File: src/rtl/branch_target_predictor.sv
// branch_target_predictor
//   Direct-mapped branch target buffer for the IF stage. Each entry holds
//   a valid bit, a tag, a 32-bit target and a 2-bit saturating counter.
//   Two independent combinational lookup ports serve the PC+2 and PC+4
//   fall-through addresses. Resolved branches from EX update the table and
//   the branch / misprediction statistics counters.
//   With MODE=1 the table index is the raw address index XORed with a
//   global history register (gshare). With MODE=0 the raw index is used
//   directly (bimodal).
//
// Ports
//   clk, rst_n                  clock (rising edge), async active-low reset
//   stall_i                     pipeline stall, freezes table/GHR/statistics
//   rd_addr2_i/rd_hit2_o/rd_target2_o   lookup port for PC+2
//   rd_addr4_i/rd_hit4_o/rd_target4_o   lookup port for PC+4
//   upd_valid_i, upd_taken_i, upd_miss_i, upd_addr_i, upd_target_i
//                               resolved branch from EX
//   branch_cnt_o, mispred_cnt_o saturating statistics counters
module branch_target_predictor #(
  parameter int ENTRIES = 16,
  parameter int TAG_W   = 8,
  parameter int MODE    = 0,
  parameter int GHR_W   = 4,
  parameter int CNT_W   = 32
) (
  input  logic             clk,
  input  logic             rst_n,
  input  logic             stall_i,
  input  logic [31:0]      rd_addr2_i,
  output logic             rd_hit2_o,
  output logic [31:0]      rd_target2_o,
  input  logic [31:0]      rd_addr4_i,
  output logic             rd_hit4_o,
  output logic [31:0]      rd_target4_o,
  input  logic             upd_valid_i,
  input  logic             upd_taken_i,
  input  logic             upd_miss_i,
  input  logic [31:0]      upd_addr_i,
  input  logic [31:0]      upd_target_i,
  output logic [CNT_W-1:0] branch_cnt_o,
  output logic [CNT_W-1:0] mispred_cnt_o
);

  localparam int IDX_W = (ENTRIES > 1) ? $clog2(ENTRIES) : 1;

  logic             valid_q  [ENTRIES];
  logic [TAG_W-1:0] tag_q    [ENTRIES];
  logic [31:0]      target_q [ENTRIES];
  logic [1:0]       ctr_q    [ENTRIES];

  logic [CNT_W-1:0] branch_cnt_q;
  logic [CNT_W-1:0] mispred_cnt_q;

  logic [IDX_W-1:0] hist_idx;
  logic [IDX_W-1:0] idx2;
  logic [IDX_W-1:0] idx4;
  logic [IDX_W-1:0] upd_idx;
  logic [TAG_W-1:0] tag2;
  logic [TAG_W-1:0] tag4;
  logic [TAG_W-1:0] upd_tag;
  logic             hit2;
  logic             hit4;
  logic             upd_match;
  logic             upd_en;

  // Bit 0 and the bits above the tag never take part in indexing; folding
  // the full buses here keeps them formally consumed.
  logic             unused_addr_bits;
  assign unused_addr_bits = ^{rd_addr2_i, rd_addr4_i, upd_addr_i};

  // An update is only accepted when the pipeline is moving.
  assign upd_en = upd_valid_i & ~stall_i;

  // The history register only exists in gshare mode. Its current value
  // feeds both lookup and update indexing, so a lookup in the same cycle as
  // an update sees the same history the update uses.
  generate
    if (MODE == 1) begin : g_gshare
      logic [GHR_W-1:0] ghr_q;

      // Shift the resolved outcome in at the LSB on every accepted update;
      // the cast drops the oldest bit.
      always_ff @(posedge clk or negedge rst_n) begin
        if (!rst_n) begin
          ghr_q <= '0;
        end else if (upd_en) begin
          ghr_q <= GHR_W'({ghr_q, upd_taken_i});
        end
      end

      assign hist_idx = IDX_W'(ghr_q);
    end else begin : g_bimodal
      assign hist_idx = '0;
    end
  endgenerate

  // Halfword-aligned index and tag extraction for all three address paths.
  assign idx2    = rd_addr2_i[IDX_W:1] ^ hist_idx;
  assign idx4    = rd_addr4_i[IDX_W:1] ^ hist_idx;
  assign upd_idx = upd_addr_i[IDX_W:1] ^ hist_idx;
  assign tag2    = rd_addr2_i[IDX_W+TAG_W:IDX_W+1];
  assign tag4    = rd_addr4_i[IDX_W+TAG_W:IDX_W+1];
  assign upd_tag = upd_addr_i[IDX_W+TAG_W:IDX_W+1];

  // Lookups read the registered table directly, so a same-cycle update is
  // never bypassed. Predict taken only in the upper half of the counter.
  assign hit2 = valid_q[idx2] & (tag_q[idx2] == tag2) & ctr_q[idx2][1];
  assign hit4 = valid_q[idx4] & (tag_q[idx4] == tag4) & ctr_q[idx4][1];

  assign rd_hit2_o    = hit2;
  assign rd_hit4_o    = hit4;
  assign rd_target2_o = hit2 ? target_q[idx2] : 32'd0;
  assign rd_target4_o = hit4 ? target_q[idx4] : 32'd0;

  assign upd_match = valid_q[upd_idx] & (tag_q[upd_idx] == upd_tag);

  // Table storage. A matching entry trains its counter (and refreshes the
  // target on taken); a miss allocates only on a taken branch, starting
  // weakly-taken so the new entry predicts taken immediately.
  always_ff @(posedge clk or negedge rst_n) begin
    if (!rst_n) begin
      for (int i = 0; i < ENTRIES; i++) begin
        valid_q[i]  <= 1'b0;
        tag_q[i]    <= '0;
        target_q[i] <= 32'd0;
        ctr_q[i]    <= 2'b01;
      end
    end else if (upd_en) begin
      if (upd_match) begin
        if (upd_taken_i) begin
          target_q[upd_idx] <= upd_target_i;
          if (ctr_q[upd_idx] != 2'b11) begin
            ctr_q[upd_idx] <= ctr_q[upd_idx] + 2'd1;
          end
        end else if (ctr_q[upd_idx] != 2'b00) begin
          ctr_q[upd_idx] <= ctr_q[upd_idx] - 2'd1;
        end
      end else if (upd_taken_i) begin
        valid_q[upd_idx]  <= 1'b1;
        tag_q[upd_idx]    <= upd_tag;
        target_q[upd_idx] <= upd_target_i;
        ctr_q[upd_idx]    <= 2'b10;
      end
    end
  end

  // Statistics counters stick at all-ones instead of wrapping, so a long
  // run never reports a misleadingly small count.
  always_ff @(posedge clk or negedge rst_n) begin
    if (!rst_n) begin
      branch_cnt_q  <= '0;
      mispred_cnt_q <= '0;
    end else if (upd_en) begin
      if (branch_cnt_q != '1) begin
        branch_cnt_q <= branch_cnt_q + CNT_W'(1);
      end
      if (upd_miss_i && (mispred_cnt_q != '1)) begin
        mispred_cnt_q <= mispred_cnt_q + CNT_W'(1);
      end
    end
  end

  assign branch_cnt_o  = branch_cnt_q;
  assign mispred_cnt_o = mispred_cnt_q;

endmodule

File: config.mk
export PLATFORM = ihp-sg13g2
export DESIGN_NAME = branch_target_predictor
export DESIGN_NICKNAME = d
export VERILOG_FILES = /design/src/rtl/branch_target_predictor.sv
export SDC_FILE = /design/constraint.sdc
export NUM_CORES = 1
export LEC_CHECK = 0
export BUFFER_PORTS_ARGS = -buffer_cell sg13g2_buf_2
export CAP_MARGIN = 20
export CORE_MARGIN = 35
export CORE_UTILIZATION = 40
export DETAILED_ROUTE_END_ITERATION = 7
export GPL_TIMING_DRIVEN = 0
export PLACE_DENSITY = 0.66
export SETUP_SLACK_MARGIN = 0.15
export SYNTH_ARGS = -nofsm -noshare
export SYNTH_HDL_FRONTEND = slang
export SYNTH_SLANG_ARGS = --single-unit
File: constraint.sdc
create_clock -name clk -period 4.9 [get_ports clk]
set_input_delay 0.245 -clock clk [delete_from_list [all_inputs] [get_ports clk]]
set_output_delay 0.245 -clock clk [all_outputs]
set_load 0.01 [all_outputs]
File: ihp-sg13g2_excerpts/config.mk
# Some lines of ihp-sg13g2/config.mk
# A value set with ?= is a default, which the design's own settings replace.
export DONT_USE_CELLS += \
sg13g2_lgcp_1 \
sg13g2_sighold \
sg13g2_slgcp_1 \
sg13g2_dfrbp_2
export IO_PLACER_V ?= Metal2
export IO_PLACER_H ?= Metal3
export CORE_MARGIN ?= 17.5
export PLACE_DENSITY ?= 0.65
export MIN_ROUTING_LAYER    ?= Metal2
export MAX_ROUTING_LAYER    ?= Metal5
File: ihp-sg13g2_excerpts/tech.lef
# Some lines of ihp-sg13g2/lef/sg13g2_tech.lef
LAYER Metal1
  TYPE ROUTING ;
  DIRECTION HORIZONTAL ;
  PITCH 0.42 ;
  WIDTH 0.16 ;
END Metal1
LAYER Metal2
  TYPE ROUTING ;
  DIRECTION VERTICAL ;
  PITCH 0.48 ;
  WIDTH 0.20 ;
END Metal2
LAYER Metal3
  TYPE ROUTING ;
  DIRECTION HORIZONTAL ;
  PITCH 0.42 ;
  WIDTH 0.20 ;
END Metal3
LAYER Metal4
  TYPE ROUTING ;
  DIRECTION VERTICAL ;
  PITCH 0.48 ;
  WIDTH 0.20 ;
END Metal4
LAYER Metal5
  TYPE ROUTING ;
  DIRECTION HORIZONTAL ;
  PITCH 0.42 ;
  WIDTH 0.20 ;
END Metal5
# Some lines of ihp-sg13g2/lef/sg13g2_stdcell.lef
SITE CoreSite
  CLASS CORE ;
  SIZE 0.48 BY 3.78 ;
END CoreSite
File: ihp-sg13g2_excerpts/setRC.tcl
# Some lines of ihp-sg13g2/setRC.tcl
# kohm/um and pF/um, for estimates until the routed wires are extracted.
set_layer_rc -layer Metal2 -resistance 2.53519E-03 -capacitance 1.69121E-04
set_layer_rc -layer Metal3 -resistance 1.54329E-03 -capacitance 1.82832E-04
set_layer_rc -layer Metal4 -resistance 6.31424E-04 -capacitance 1.66454E-04
set_layer_rc -layer Metal5 -resistance 6.84051E-04 -capacitance 8.57431E-05
set_wire_rc -signal -resistance 2.07259E-03 -capacitance 1.73072E-04
set_wire_rc -clock -resistance 2.48603E-03 -capacitance 1.44812E-04
File: ihp-sg13g2_excerpts/cells.lib
/* Parts of the Liberty data used for synthesis and timing (excerpt, values as in the source).
   Cells: for some kinds of gate, the type with the most instances after synthesis of the first run.
   It also covers part of the worst setup path after layout of the first run. Some of that path's
   arcs have their delay table, in full. Other cells, attributes and tables are omitted. */
/* ihp-sg13g2/lib/sg13g2_stdcell_typ_1p20V_25C.lib */
library (sg13g2_stdcell_typ_1p20V_25C) {
  delay_model : table_lookup;
  capacitive_load_unit (1,pf);
  leakage_power_unit : "1pW";
  time_unit : "1ns";
  voltage_unit : "1V";
  input_threshold_pct_fall : 50;
  input_threshold_pct_rise : 50;
  nom_temperature : 25;
  nom_voltage : 1.2;
  output_threshold_pct_fall : 50;
  output_threshold_pct_rise : 50;
  slew_lower_threshold_pct_fall : 20;
  slew_lower_threshold_pct_rise : 20;
  slew_upper_threshold_pct_fall : 80;
  slew_upper_threshold_pct_rise : 80;
  operating_conditions (sg13g2_stdcell_typ_1p20V_25C) {
    process : 1;
    temperature : 25;
    voltage : 1.2;
  }
  lu_table_template (TIMING_DELAY_7x7ds1) {
    variable_1 : input_net_transition;
    variable_2 : total_output_net_capacitance;
  }
  cell (sg13g2_buf_1) {
    area : 7.2576;
    cell_leakage_power : 110.317;
    pin (X) {
      direction : "output";
      function : "A";
      max_capacitance : 0.3;
    }
    pin (A) {
      direction : "input";
      capacitance : 0.00226339;
    }
  }
  cell (sg13g2_buf_2) {
    area : 9.072;
    pin (X) {
      direction : "output";
      function : "A";
      max_capacitance : 0.6;
      timing () {
        related_pin : "A";
        timing_sense : positive_unate;
        timing_type : combinational;
        cell_rise (TIMING_DELAY_7x7ds1) {
          index_1 ("0.0186, 0.0966, 0.174, 0.3294, 0.6408, 1.263, 2.5074");
          index_2 ("0.001, 0.0468, 0.078, 0.1296, 0.216, 0.36, 0.6");
          values ( \
            "0.0560683, 0.126202, 0.169967, 0.241918, 0.362315, 0.562233, 0.895548", \
            "0.0935084, 0.164723, 0.20844, 0.280341, 0.400506, 0.601202, 0.934418", \
            "0.117733, 0.190429, 0.234213, 0.306203, 0.42641, 0.626761, 0.960431", \
            "0.152792, 0.229717, 0.272788, 0.344359, 0.46425, 0.664215, 0.997503", \
            "0.200937, 0.287749, 0.330368, 0.401223, 0.520785, 0.719891, 1.05289", \
            "0.26609, 0.368462, 0.411913, 0.48229, 0.601108, 0.800279, 1.13212", \
            "0.354724, 0.48041, 0.528316, 0.600564, 0.719995, 0.917843, 1.24889" \
          );
        }
      }
    }
    pin (A) {
      direction : "input";
      capacitance : 0.00261926;
    }
  }
  cell (sg13g2_dfrbpq_1) {
    area : 48.9888;
    cell_leakage_power : 510.516;
    pin (Q) {
      direction : "output";
      function : "IQ";
      max_capacitance : 0.3;
    }
    pin (CLK) {
      direction : "input";
      capacitance : 0.00276968;
    }
    pin (D) {
      direction : "input";
      capacitance : 0.00141962;
    }
    pin (RESET_B) {
      direction : "input";
      capacitance : 0.00508666;
    }
    ff (IQ,IQN) {
      clear : "RESET_B'";
      clocked_on : "CLK";
      next_state : "D";
    }
  }
  cell (sg13g2_mux2_1) {
    area : 18.144;
    cell_leakage_power : 246.339;
    pin (X) {
      direction : "output";
      function : "(!S*A0)+(S*A1)";
      max_capacitance : 0.3;
    }
    pin (A0) {
      direction : "input";
      capacitance : 0.00278055;
    }
    pin (A1) {
      direction : "input";
      capacitance : 0.00288461;
    }
    pin (S) {
      direction : "input";
      capacitance : 0.00505031;
    }
  }
  cell (sg13g2_nor2b_1) {
    area : 9.072;
    cell_leakage_power : 130.258;
    pin (Y) {
      direction : "output";
      function : "!(A+!B_N)";
      max_capacitance : 0.3;
    }
    pin (A) {
      direction : "input";
      capacitance : 0.00292348;
    }
    pin (B_N) {
      direction : "input";
      capacitance : 0.00226593;
    }
  }
  cell (sg13g2_nor3_1) {
    area : 9.072;
    pin (Y) {
      direction : "output";
      function : "!(A+B+C)";
      max_capacitance : 0.3;
      timing () {
        related_pin : "B";
        timing_sense : negative_unate;
        timing_type : combinational;
        cell_rise (TIMING_DELAY_7x7ds1) {
          index_1 ("0.0186, 0.0966, 0.174, 0.3294, 0.6408, 1.263, 2.5074");
          index_2 ("0.001, 0.0234, 0.039, 0.0648, 0.108, 0.18, 0.3");
          values ( \
            "0.0713288, 0.270165, 0.406929, 0.632144, 1.00944, 1.63824, 2.68612", \
            "0.0964829, 0.298894, 0.436026, 0.66196, 1.03993, 1.66866, 2.71678", \
            "0.112423, 0.325133, 0.462346, 0.688677, 1.06671, 1.69619, 2.74478", \
            "0.133441, 0.375226, 0.51581, 0.743072, 1.12124, 1.75103, 2.80035", \
            "0.161297, 0.45986, 0.614888, 0.851935, 1.23404, 1.86441, 2.91316", \
            "0.203621, 0.587076, 0.772111, 1.03961, 1.44614, 2.08793, 3.13766", \
            "0.268895, 0.768212, 1.00489, 1.33168, 1.80298, 2.50073, 3.58586" \
          );
        }
      }
    }
    pin (A) {
      direction : "input";
      capacitance : 0.00301098;
    }
    pin (B) {
      direction : "input";
      capacitance : 0.00302226;
    }
    pin (C) {
      direction : "input";
      capacitance : 0.00289876;
    }
  }
}
# After elaboration in Yosys (flattened, before gate mapping)
# Cells that the tools add are included.
[totals]
wordCells = 158
ff_bits = 752
out_inout_bits = 130
inputBits = 134
[classes]
add_sub_neg = 4
order_cmp = 4
n_bitwise = 15
n_eq_ne = 7
muxes = 52
reduce_logical = 10
[ops]
columns = ["op", "n"]
rows = [
  ["bitwise mux 512 bit", 1],
  ["two-way mux 32 bit", 12],
  ["binary-select mux 32 bit (select 4 bit)", 2],
  ["bitwise mux 128 bit", 1],
  ["demux 32 bit (select 4 bit)", 1],
  ["binary-select mux 8 bit (select 4 bit)", 3],
  ["adder 32 x 1 -> 32 bit, second input constant", 2],
  ["bitwise mux 32 bit", 2],
  ["!= test 32 bit, second input constant", 2],
  ["two-way mux 8 bit", 7],
  ["demux 8 bit (select 4 bit)", 1],
  ["OR 16 bit", 2],
  ["binary-select mux 2 bit (select 4 bit)", 3],
  ["== test 8 bit", 3],
  ["AND 16 bit", 1],
  ["NOT 16 bit", 1],
  ["greater-or-equal comparator 5 bit, second input constant", 3],
  ["NOT 4 -> 5 bit", 3],
  ["two-way mux 2 bit", 7],
  ["binary-select mux 1 bit (select 4 bit)", 3],
  ["demux 2 bit (select 4 bit)", 1],
  ["two-way mux 1 bit", 7],
  ["AND 1 bit", 6],
  ["AND reduction 2 bit", 3],
  ["11 further kinds", 15],
]

# Depth between registers and ports, before layout
# Gate-level depths: netlist of the first run.
[depth]
ltp_word = 9
ltp_mapped = 14
depth_no_buf = 8

# Worst setup path before layout of the first run
# No wires, ideal clock.
[synth_timing]
path_type = "input port to output port"
from = "input rd_addr4_i[1]"
to = "output rd_target4_o[10]"
cell_stages = 10
slack_ps = 3015
path_buffers = 4
arrival_time_ps = 1640
required_time_ps = 4655
path_cell_list = "buf_2 > buf_2 > mux4_1 > mux4_1 > xor2_1 > nor3_1 > nand4_1 > buf_2 > buf_4 > nor2b_1"
[synth_via]
elab_chain_len = 8
word_cells_on_any_way = 17
classes_between = "eq/ne (1); mux (13); bitwise (3)"
[synth_lines]
columns = ["element", "line_no", "source"]
rows = [
  ["start, declared", "32", "input logic [31:0] rd_addr4_i,"],
  ["NOT 4 -> 5 bit (not written as such) (*)", "108, 113", ""],
  ["binary-select mux 8 bit (select 4 bit)", "108", "assign hit4 = valid_q[idx4] & (tag_q[idx4] == tag4) & ctr_q[idx4][1];"],
  ["two-way mux 8 bit (not written as such) (2 in a row)", "108", ""],
  ["== test 8 bit", "108", ""],
  ["AND 1 bit (2 in a row)", "108", ""],
  ["two-way mux 32 bit (*)", "113", "assign rd_target4_o = hit4 ? target_q[idx4] : 32'd0;"],
  ["end, declared", "34", "output logic [31:0] rd_target4_o,"],
]
# Every way passes the cells marked *; elsewhere a longest branch is shown, timed or not. The select of a mux whose other input is x is not followed.

# Final worst setup path of the first run
[layout_timing]
from = "input rd_addr4_i[3]"
to = "output rd_target4_o[30]"
# Same word-level chain as after synthesis.

# Use of the excerpt's cells after synthesis of the first run
[synth_cells_by_type]
columns = ["lib_cell", "n", "area_um2"]
rows = [
  ["dfrbpq_1", 752, 36839.6],
  ["mux2_1", 694, 12591.9],
  ["buf_1", 172, 1248.3],
  ["buf_2", 107, 970.7],
  ["nor2b_1", 78, 707.6],
  ["nor3_1", 12, 108.9],
  ["other types (26)", 888, 22607.2],
  ["all cells", 2703, 75074.2],
]

# Worst setup path after layout of the first run, arc by arc
# Extracted parasitics: loads include the wires, and delays are computed at the effective capacitance, not at the whole load.
[layout_path_start]
path_type = "input port to output port"
port_arrival_ns = 0.2450
[layout_path_arcs]
columns = ["lib_cell", "pins", "edge_in_out", "wire_delay_in_ns", "input_transition_ns", "output_load_pF", "cell_delay_ns", "t_out_ns"]
rows = [
  ["buf_4", "A to X", "rise to rise", 0.0001, 0.0002, 0.0129, 0.0707, 0.3158],
  ["buf_1", "A to X", "rise to rise", 0.0001, 0.0291, 0.0886, 0.3003, 0.6162],
  ["buf_2", "A to X", "rise to rise", 0.0026, 0.3631, 0.0390, 0.2221, 0.8409],
  ["buf_1", "A to X", "rise to rise", 0.0002, 0.0955, 0.0801, 0.3056, 1.1468],
  ["mux4_1", "S1 to X", "rise to fall", 0.0006, 0.3291, 0.0084, 0.2193, 1.3666],
  ["mux4_1", "A1 to X", "fall to fall", 0.0001, 0.0612, 0.0273, 0.2674, 1.6342],
  ["xnor2_1", "B to Y", "fall to rise", 0.0010, 0.1117, 0.0048, 0.1033, 1.7385],
  ["nand4_1", "D to Y", "rise to fall", 0.0000, 0.0847, 0.0146, 0.2144, 1.9529],
  ["nor3_1", "B to Y", "fall to rise", 0.0003, 0.1911, 0.0187, 0.2851, 2.2383],
  ["nand4_1", "D to Y", "rise to fall", 0.0005, 0.2714, 0.0227, 0.3318, 2.5707],
  ["buf_2", "A to X", "fall to fall", 0.0011, 0.2844, 0.0768, 0.2460, 2.8178],
  ["buf_4", "A to X", "fall to fall", 0.0027, 0.1285, 0.0305, 0.1308, 2.9513],
  ["buf_1", "A to X", "fall to fall", 0.0004, 0.0400, 0.0725, 0.2251, 3.1768],
  ["nor2b_1", "A to Y", "fall to rise", 0.0002, 0.2279, 0.0288, 0.2893, 3.4663],
  ["buf_2", "A to X", "rise to rise", 0.0011, 0.2680, 0.0153, 0.1623, 3.6296],
]
[layout_path_end]
arrival_time_ns = 3.6299
required_time_ns = 4.6550
slack_ns = 1.0251

==> impl_metrics.csv, run 1 <==
group,metric,value,unit
run_status,outcome,"complete, but fails checks",
timing,fanout_violations,1,
synthesis,yosys_warnings,1,
grt,first_global_vias,28200,
final_layout,most_frequent_standard_cell_in_the_layout_excluding_fill_and_tap_cells,"sg13g2_dfrbpq_1",
final_layout,final_layout_size_suffix_gt1_share,14.0,%
power,irDropWorstVdd,5.29,mV
cts,cts.reportedPaths.clkPinSlew,0.03,ns
worst_setup_path,path_class,"input port to output port",
floorplanning,start_util,40.6,%
worst_setup_path,rr_endpoint,"tag_q[112]",
final_layout,fillCellCount,9949,
worst_setup_path,critPathCapture,"rd_target4_o[30]",
cts,cts.repair.resized,0,
detailed_routing,avg_wl_per_cell,55.2,um
final_layout,area_growth_syn_to_layout,12.1,%
timing,rsz_0062_raised_after_global_routing,"no",
synthesis,syn_area_per_cell,27.8,um2
cts,clock_sink_total,752,
synthesis,syn-instance-count,2703,
synthesis,synth_seq_area_share,49.1,%
detailed_routing,detail_route.vias_per_cell,7.83,
floorplanning,well_tap_count,0,
worst_setup_path,crit_slowest_cell,"sg13g2_nand4_1",
detailed_routing,drc,0,
detailed_routing,maxUsedRoutingLayer,"Metal5",
floorplanning,die_h,503,um
detailed_routing,antenna_left,0,
worst_setup_path,cp_cell_sequence,"buf_4 > buf_1 > buf_2 > buf_1 > mux4_1 > mux4_1 > xnor2_1 > nand4_1 > nor3_1 > nand4_1 > buf_2 > buf_4 > buf_1 > nor2b_1 > buf_2",
detailed_routing,drt_first_iter_violations,1575,
floorplanning,die-area,253000,um2
timing,tightestPinTransition,0.595,ns
worst_setup_path,critical_path_arrival,3.63,ns
worst_setup_path,worst-path-max-fanout,8,
worst_setup_path,worstSetupStartpoint,"rd_addr4_i[3]",
synthesis,yosysUniqueCellTypes,32,
detailed_routing,drt_pass1_iterations,5,
cts,cts.path.max_buffers,3,
grt,globalRouteOverflowTotal,0,
synthesis,syn_nets,2837,
floorplanning,core_area,185000,um2
detailed_routing,num_vias,26000,
detailed_routing,totalWireLength,183000,um
grt,number_of_antenna_violations_at_the_first_check_in_global_routing,5,
worst_setup_path,worst_ep_required_time,4.66,ns
worst_setup_path,r2r.worst_path.cells,14,
place,placement.cell_area,79000,um2
cts,cts.hold.buffers_added,0,
place,number_of_buffers_added_on_ports,151,
final_layout,fin_nets,3453,
cts,cts_inserted_buffers,111,
cts,clock_tree.htree_level_count,4,
final_layout,final_cell_mix,"752 x sg13g2_dfrbpq_1, 694 x sg13g2_mux2_1, 524 x sg13g2_buf_1",
cts,cts_setup_buffers,0,
timing,finalHoldWorstSlack,0.101,ns
run_status,violations,"max-fanout violations",
power,p_per_area,202,nW/um2
synthesis,postSynthRegisterBits,752,
synthesis,synth-main-ff-cell,"sg13g2_dfrbpq_1",
floorplanning,floorplan.die.width,503,um
worst_setup_path,setup.reg_to_reg.worst_slack,1.96,ns
timing,final_hold_viol_count,0,
grt,grt_max_degree,17,
worst_setup_path,crit_path_end_kind,"output port",
floorplanning,floorplan.rows,113,
cts,clock_latency,0.35,ns
timing,finalSetupViolCount,0,
run,maxCapViolCount,0,
timing,worst_clock_skew,0.00709,ns
worst_setup_path,timing.critical_path.slowest_cell_delay,0.33,ns
timing,finalSetupTns,0,ns
cts,cts_tree,"done",
place,place_congestion,0.522,
timing,min_period,3.87,ns
worst_setup_path,cp-start-kind,"input port",
timing,timing.slew.headroom,76.3,%
detailed_routing,routed_wl_metal4,5290,um
timing,finalCritPeriodShare,79.1,%
grt,gr-usage-all-layers,9.17,%
detailed_routing,wl_metal3,87900,um
timing,drv_slew,0,
min_path,timing.hold.worst.class,"input port to flop",
detailed_routing,metal2Wirelength,89600,um
timing,max_freq,0.258,GHz
synthesis,synthesis.area,75100,um2
worst_setup_path,r2r_start,"tag_q[65]",
cts,cts.root.buffer_cell,"sg13g2_buf_16",
place,detailed_place_hpwl,141000,um
floorplanning,pin_count,264,
power,p_leak,6960,nW
final_layout,n_antenna_cell,0,
grt,grt_first_pass_wirelength,256000,um
final_layout,fin_area,84100,um2
-- synthesized netlist by cell type, types with 24 or more instances --
cell             number  share of area, %
sg13g2_buf_2        107               1.3
sg13g2_buf_4         25              0.48
sg13g2_or2_1         25              0.30
sg13g2_nor2b_1       78              0.94
sg13g2_xnor2_1       58               1.1
sg13g2_buf_1        172               1.7
sg13g2_nand2_1       42              0.41
sg13g2_mux4_1       450                23
sg13g2_dfrbpq_1     752                49
sg13g2_nand3_1       27              0.33
sg13g2_nor2_1        41              0.40
sg13g2_xor2_1        24              0.46
sg13g2_mux2_1       694                17
sg13g2_buf_8         27              0.85
-- where the power goes --
group | internal [W] | switching, W
clock | 0.00335 | 0.00189
sequential | 0.00938 | 0.000422
combinational | 0.00123 | 0.000734
total | 0.0140 | 0.00304
-- state kept, by name, summed over array words and instances, names as in the netlist --
signal	count
branch_cnt_o	32
ctr_q	32
mispred_cnt_o	32
valid_q	16
tag_q	128
target_q	512
-- layer usage --
metal,vias up,global-route usage [%]
Metal1,12600,-
Metal2,12900,20.7
Metal3,521,15.9
Metal4,21,0.310
Metal5,-,0.0789
-- worst min-delay path by stage --
stage | start | end | cells after the start
3_5_place_dp | branch_cnt_o[27] | branch_cnt_o[27] | 1
4_1_cts | upd_addr_i[9] | tag_q[4] | 2
2_1_floorplan | branch_cnt_o[24] | branch_cnt_o[24] | 1
3_3_place_gp | mispred_cnt_o[26] | mispred_cnt_o[26] | 1
5_1_grt | upd_addr_i[9] | tag_q[4] | 2
6_report | upd_addr_i[9] | tag_q[4] | 2
-- critical path, delay by kind of cell --
kind	cells	cell delay, ns
buffers and inverters	8	1.67
muxes	2	0.49
and+or+nand+nor	4	1.12
xor gates and xnor gates	1	0.10
-- per-stage QoR --
step / setup slack [ns] / utilization, % / total power (W) / cells
2_1_floorplan: 3.01 / - / 0.0112 / 2703
3_3_place_gp: -5.35 / 41.3 / 0.0120 / 2854
3_5_place_dp: 0.929 / 42.7 / 0.0118 / 3205
4_1_cts: 0.935 / 45.5 / 0.0170 / 3318
5_1_grt: 0.780 / 45.5 / 0.0174 / 3319
6_report: 1.03 / 45.5 / 0.0170 / 3319
-- cell families after synthesis --
group	Yosys count	share of synthesized area (%)
flops	752	49.1
buf+inv	360	5.14
xor+xnor	82	1.59
simple gates	336	4.23
compound gates	29	0.367
mux	1144	39.6
-- cell type report --
type                    instances  area (um2)  share of cell area [%]
plain buffers                 343        3760                    4.47
clock buffers                 113        5130                    6.09
inverters                      17        92.5                   0.110
multi-input cells            1591       34400                    40.9
flip-flops and latches        752       36800                    43.8
repair buffers                503        3920                    4.67
(Power assumes the default switching activity.)
==> inputs of run 2 (changes only) <==
Settings changed: PLACE_DENSITY 0.66 to 0.68.
Clock period 4.9 ns to 3.2 ns, I/O delays scaled along.
==> run 2 against run 1 <==
The run still ends with max-fanout violations unresolved. First-iteration DRC count fell by 12%. Count of clock-buffer cells in the layout unchanged. Total power up 53%. Routed wire length is 1.1% lower. Sequential share of layout area shrank 0.30 points. Via count increased by 0.82%. Sequential cell count unchanged. Critical path type is now input port to flop. Critical endpoint is now tag_q[84]. Largest power group unchanged.
==> impl_metrics.csv, run 2 (synthesized netlist as in run 1, its figures left out) <==
group,metric,value,unit
cts,cts_tree,"done",
worst_setup_path,crit_slowest_cell,"sg13g2_nor4_2",
cts,cts.path.max_buffers,3,
final_layout,fin_nets,3477,
final_layout,post_route_utilization,45.8,%
timing,drv_slew,0,
cts,cts.reportedPaths.clkPinSlew,0.03,ns
power,pwr-share-clk,30.7,%
cts,clock_latency,0.36,ns
worst_setup_path,critical_path_arrival,3.10,ns
timing,timing.slew.headroom,78.4,%
detailed_routing,wl_metal3,87900,um
detailed_routing,antenna_left,0,
power,irDropWorstVdd,4.70,mV
worst_setup_path,worst-path-max-fanout,8,
grt,grt_max_degree,17,
final_layout,largest_registers,"target_q x512, tag_q x128",
place,placed_cells,3206,
power,power.switching,0.00466,W
cts,cts.root.buffer_cell,"sg13g2_buf_16",
run,maxCapViolCount,0,
final_layout,fillCellCount,9844,
final_layout,final_cell_mix,"752 x sg13g2_dfrbpq_1, 694 x sg13g2_mux2_1, 468 x sg13g2_buf_1",
detailed_routing,totalWireLength,181000,um
timing,finalSetupViolCount,0,
place,place_congestion,0.517,
worst_setup_path,timing.critical_path.slowest_cell_delay,0.24,ns
cts,cts_setup_buffers,0,
floorplanning,well_tap_count,0,
timing,final_hold_viol_count,0,
worst_setup_path,crit_path_end_kind,"flop",
timing,worst_clock_skew,0.0124,ns
floorplanning,pin_count,264,
place,detailed_place_hpwl,139000,um
timing,max_freq,0.349,GHz
final_layout,finish.cell_count_without_fillers,3348,
detailed_routing,routed_wl_metal4,4810,um
timing,fanout_violations,2,
detailed_routing,metal2Wirelength,88400,um
place,placement.cell_area,79000,um2
min_path,timing.hold.worst.class,"input port to flop",
power,netSwitchingFraction,17.9,%
cts,clock_tree.htree_level_count,4,
detailed_routing,num_vias,26200,
floorplanning,floorplan.rows,113,
power,internal_power,0.0214,W
worst_setup_path,setup.reg_to_reg.worst_slack,0.59,ns
power,p_leak,6950,nW
worst_setup_path,cp_cell_sequence,"buf_16 > buf_16 > buf_2 > buf_16 > buf_2 > buf_16 > buf_1 > nor2_1 > nand2b_1 > nand4_1 > xnor2_1 > nor4_2 > buf_8 > buf_2 > buf_16 > buf_2 > nor2b_2 > buf_8 > buf_2 > mux2_1",
final_layout,area_growth_syn_to_layout,12.8,%
floorplanning,die_h,503,um
timing,finalCritPeriodShare,89.7,%
power,p_per_area,308,nW/um2
grt,gr-usage-all-layers,9.03,%
final_layout,max_flop_register,"target_q",
worst_setup_path,path_class,"input port to flop",
timing,tightestPinTransition,0.543,ns
detailed_routing,detail_route.vias_per_cell,7.83,
final_layout,multi_input_comb_area,34400,um2
final_layout,most_frequent_standard_cell_in_the_layout_excluding_fill_and_tap_cells,"sg13g2_dfrbpq_1",
run_status,outcome,"complete, but fails checks",
cts,cts_inserted_buffers,111,
power,sequentialPowerShare,57.6,%
grt,first_global_vias,28300,
floorplanning,floorplan.die.width,503,um
worst_setup_path,cp-start-kind,"input port",
detailed_routing,avg_wl_per_cell,54.1,um
cts,clock_sink_total,752,
detailed_routing,drc,0,
final_layout,fin_area,84700,um2
detailed_routing,drt_pass1_iterations,4,
final_layout,largest_register_ff_count,512,
grt,globalRouteOverflowTotal,0,
floorplanning,die-area,253000,um2
run_status,violations,"max-fanout violations",
final_layout,seqCellArea,36800,um2
worst_setup_path,worst_ep_required_time,3.44,ns
timing,rsz_0062_raised_after_global_routing,"no",
detailed_routing,drt_first_iter_violations,1387,
grt,number_of_antenna_violations_at_the_first_check_in_global_routing,3,
place,number_of_buffers_added_on_ports,151,
power,comb_power_share,11.7,%
grt,grt_first_pass_wirelength,253000,um
floorplanning,core_area,185000,um2
floorplanning,start_util,40.6,%
final_layout,final_layout_size_suffix_gt1_share,15.7,%
timing,min_period,2.87,ns
## run 2: cell types whose count changed in the layout (fill, tap and decap cells not counted), sizes merged
| cell | before | now |
|---|---|---|
| dlygate4sd3 | 0 | 24 |
| antennanp | 0 | 5 |
## run 2: worst paths after layout
path	cells past startpoint	endpoint	startpoint
worst max-delay path	20	tag_q[84]	upd_addr_i[4]
worst min-delay path	2	target_q[220]	upd_target_i[28]
worst max register to register	14	tag_q[84]	tag_q[97]
worst min register to register	1	mispred_cnt_o[15]	mispred_cnt_o[15]
max in group asynchronous	7	target_q[52]	rst_n
min in group asynchronous	3	target_q[425]	rst_n
## run 2: area by class of cell
class | count | share of cell area, %
diodes | 5 | 0.0321
flip-flops and latches | 752 | 43.5
repair buffers | 527 | 5.23
plain buffers | 343 | 4.47
inverters | 17 | 0.109
multi-input cells | 1591 | 40.6
clock buffers | 113 | 6.05
## run 2: stage by stage
stage | hold WS, ns | setup TNS [ns] | total power (W) | worst slack (ns)
after detailed placement | 0.283 | -111.48 | 0.0181 | -0.693
final | 0.0913 | 0 | 0.0261 | 0.331
after global routing | 0.00471 | 0 | 0.0266 | 0.143
after global placement | 0.279 | -4802.20 | 0.0184 | -6.95
after floorplan | 0.257 | 0 | 0.0171 | 1.43
after CTS | 0.00239 | 0 | 0.0260 | 0.151
## run 2: worst max-delay path, delay by kind of cell
kind	cells	cell delay (ns)
multiplexers	1	0.18
buffers and inverters	13	1.80
AND/OR/NAND/NOR	5	0.78
XOR/XNOR	1	0.17
## run 2: power groups by stage
stage	logic [W]	clock network (W)	registers (W)
2_1_floorplan	0.00223	0	0.0149
3_3_place_gp	0.00285	0	0.0155
3_5_place_dp	0.00299	0	0.0151
4_1_cts	0.00303	0.00799	0.0150
5_1_grt	0.00321	0.00833	0.0151
6_report	0.00305	0.00799	0.0150
## run 2: per-layer routing
metal | vias to the layer above | GRT usage, % | part of all wire (%)
Metal2 | 13000 | 20.2 | 49
Metal4 | 11 | 0.258 | 2.7
Metal3 | 557 | 15.9 | 48
Metal1 | 12600 | - | -
Metal5 | - | 0.0281 | 0.11
## run 2: repair_timing
action,in CTS,in global routing
hold buffers,21,3
gates resized for setup,50,18
endpoints found under the hold margin,91,6
pin swaps,1,6
setup endpoints to repair,206,95
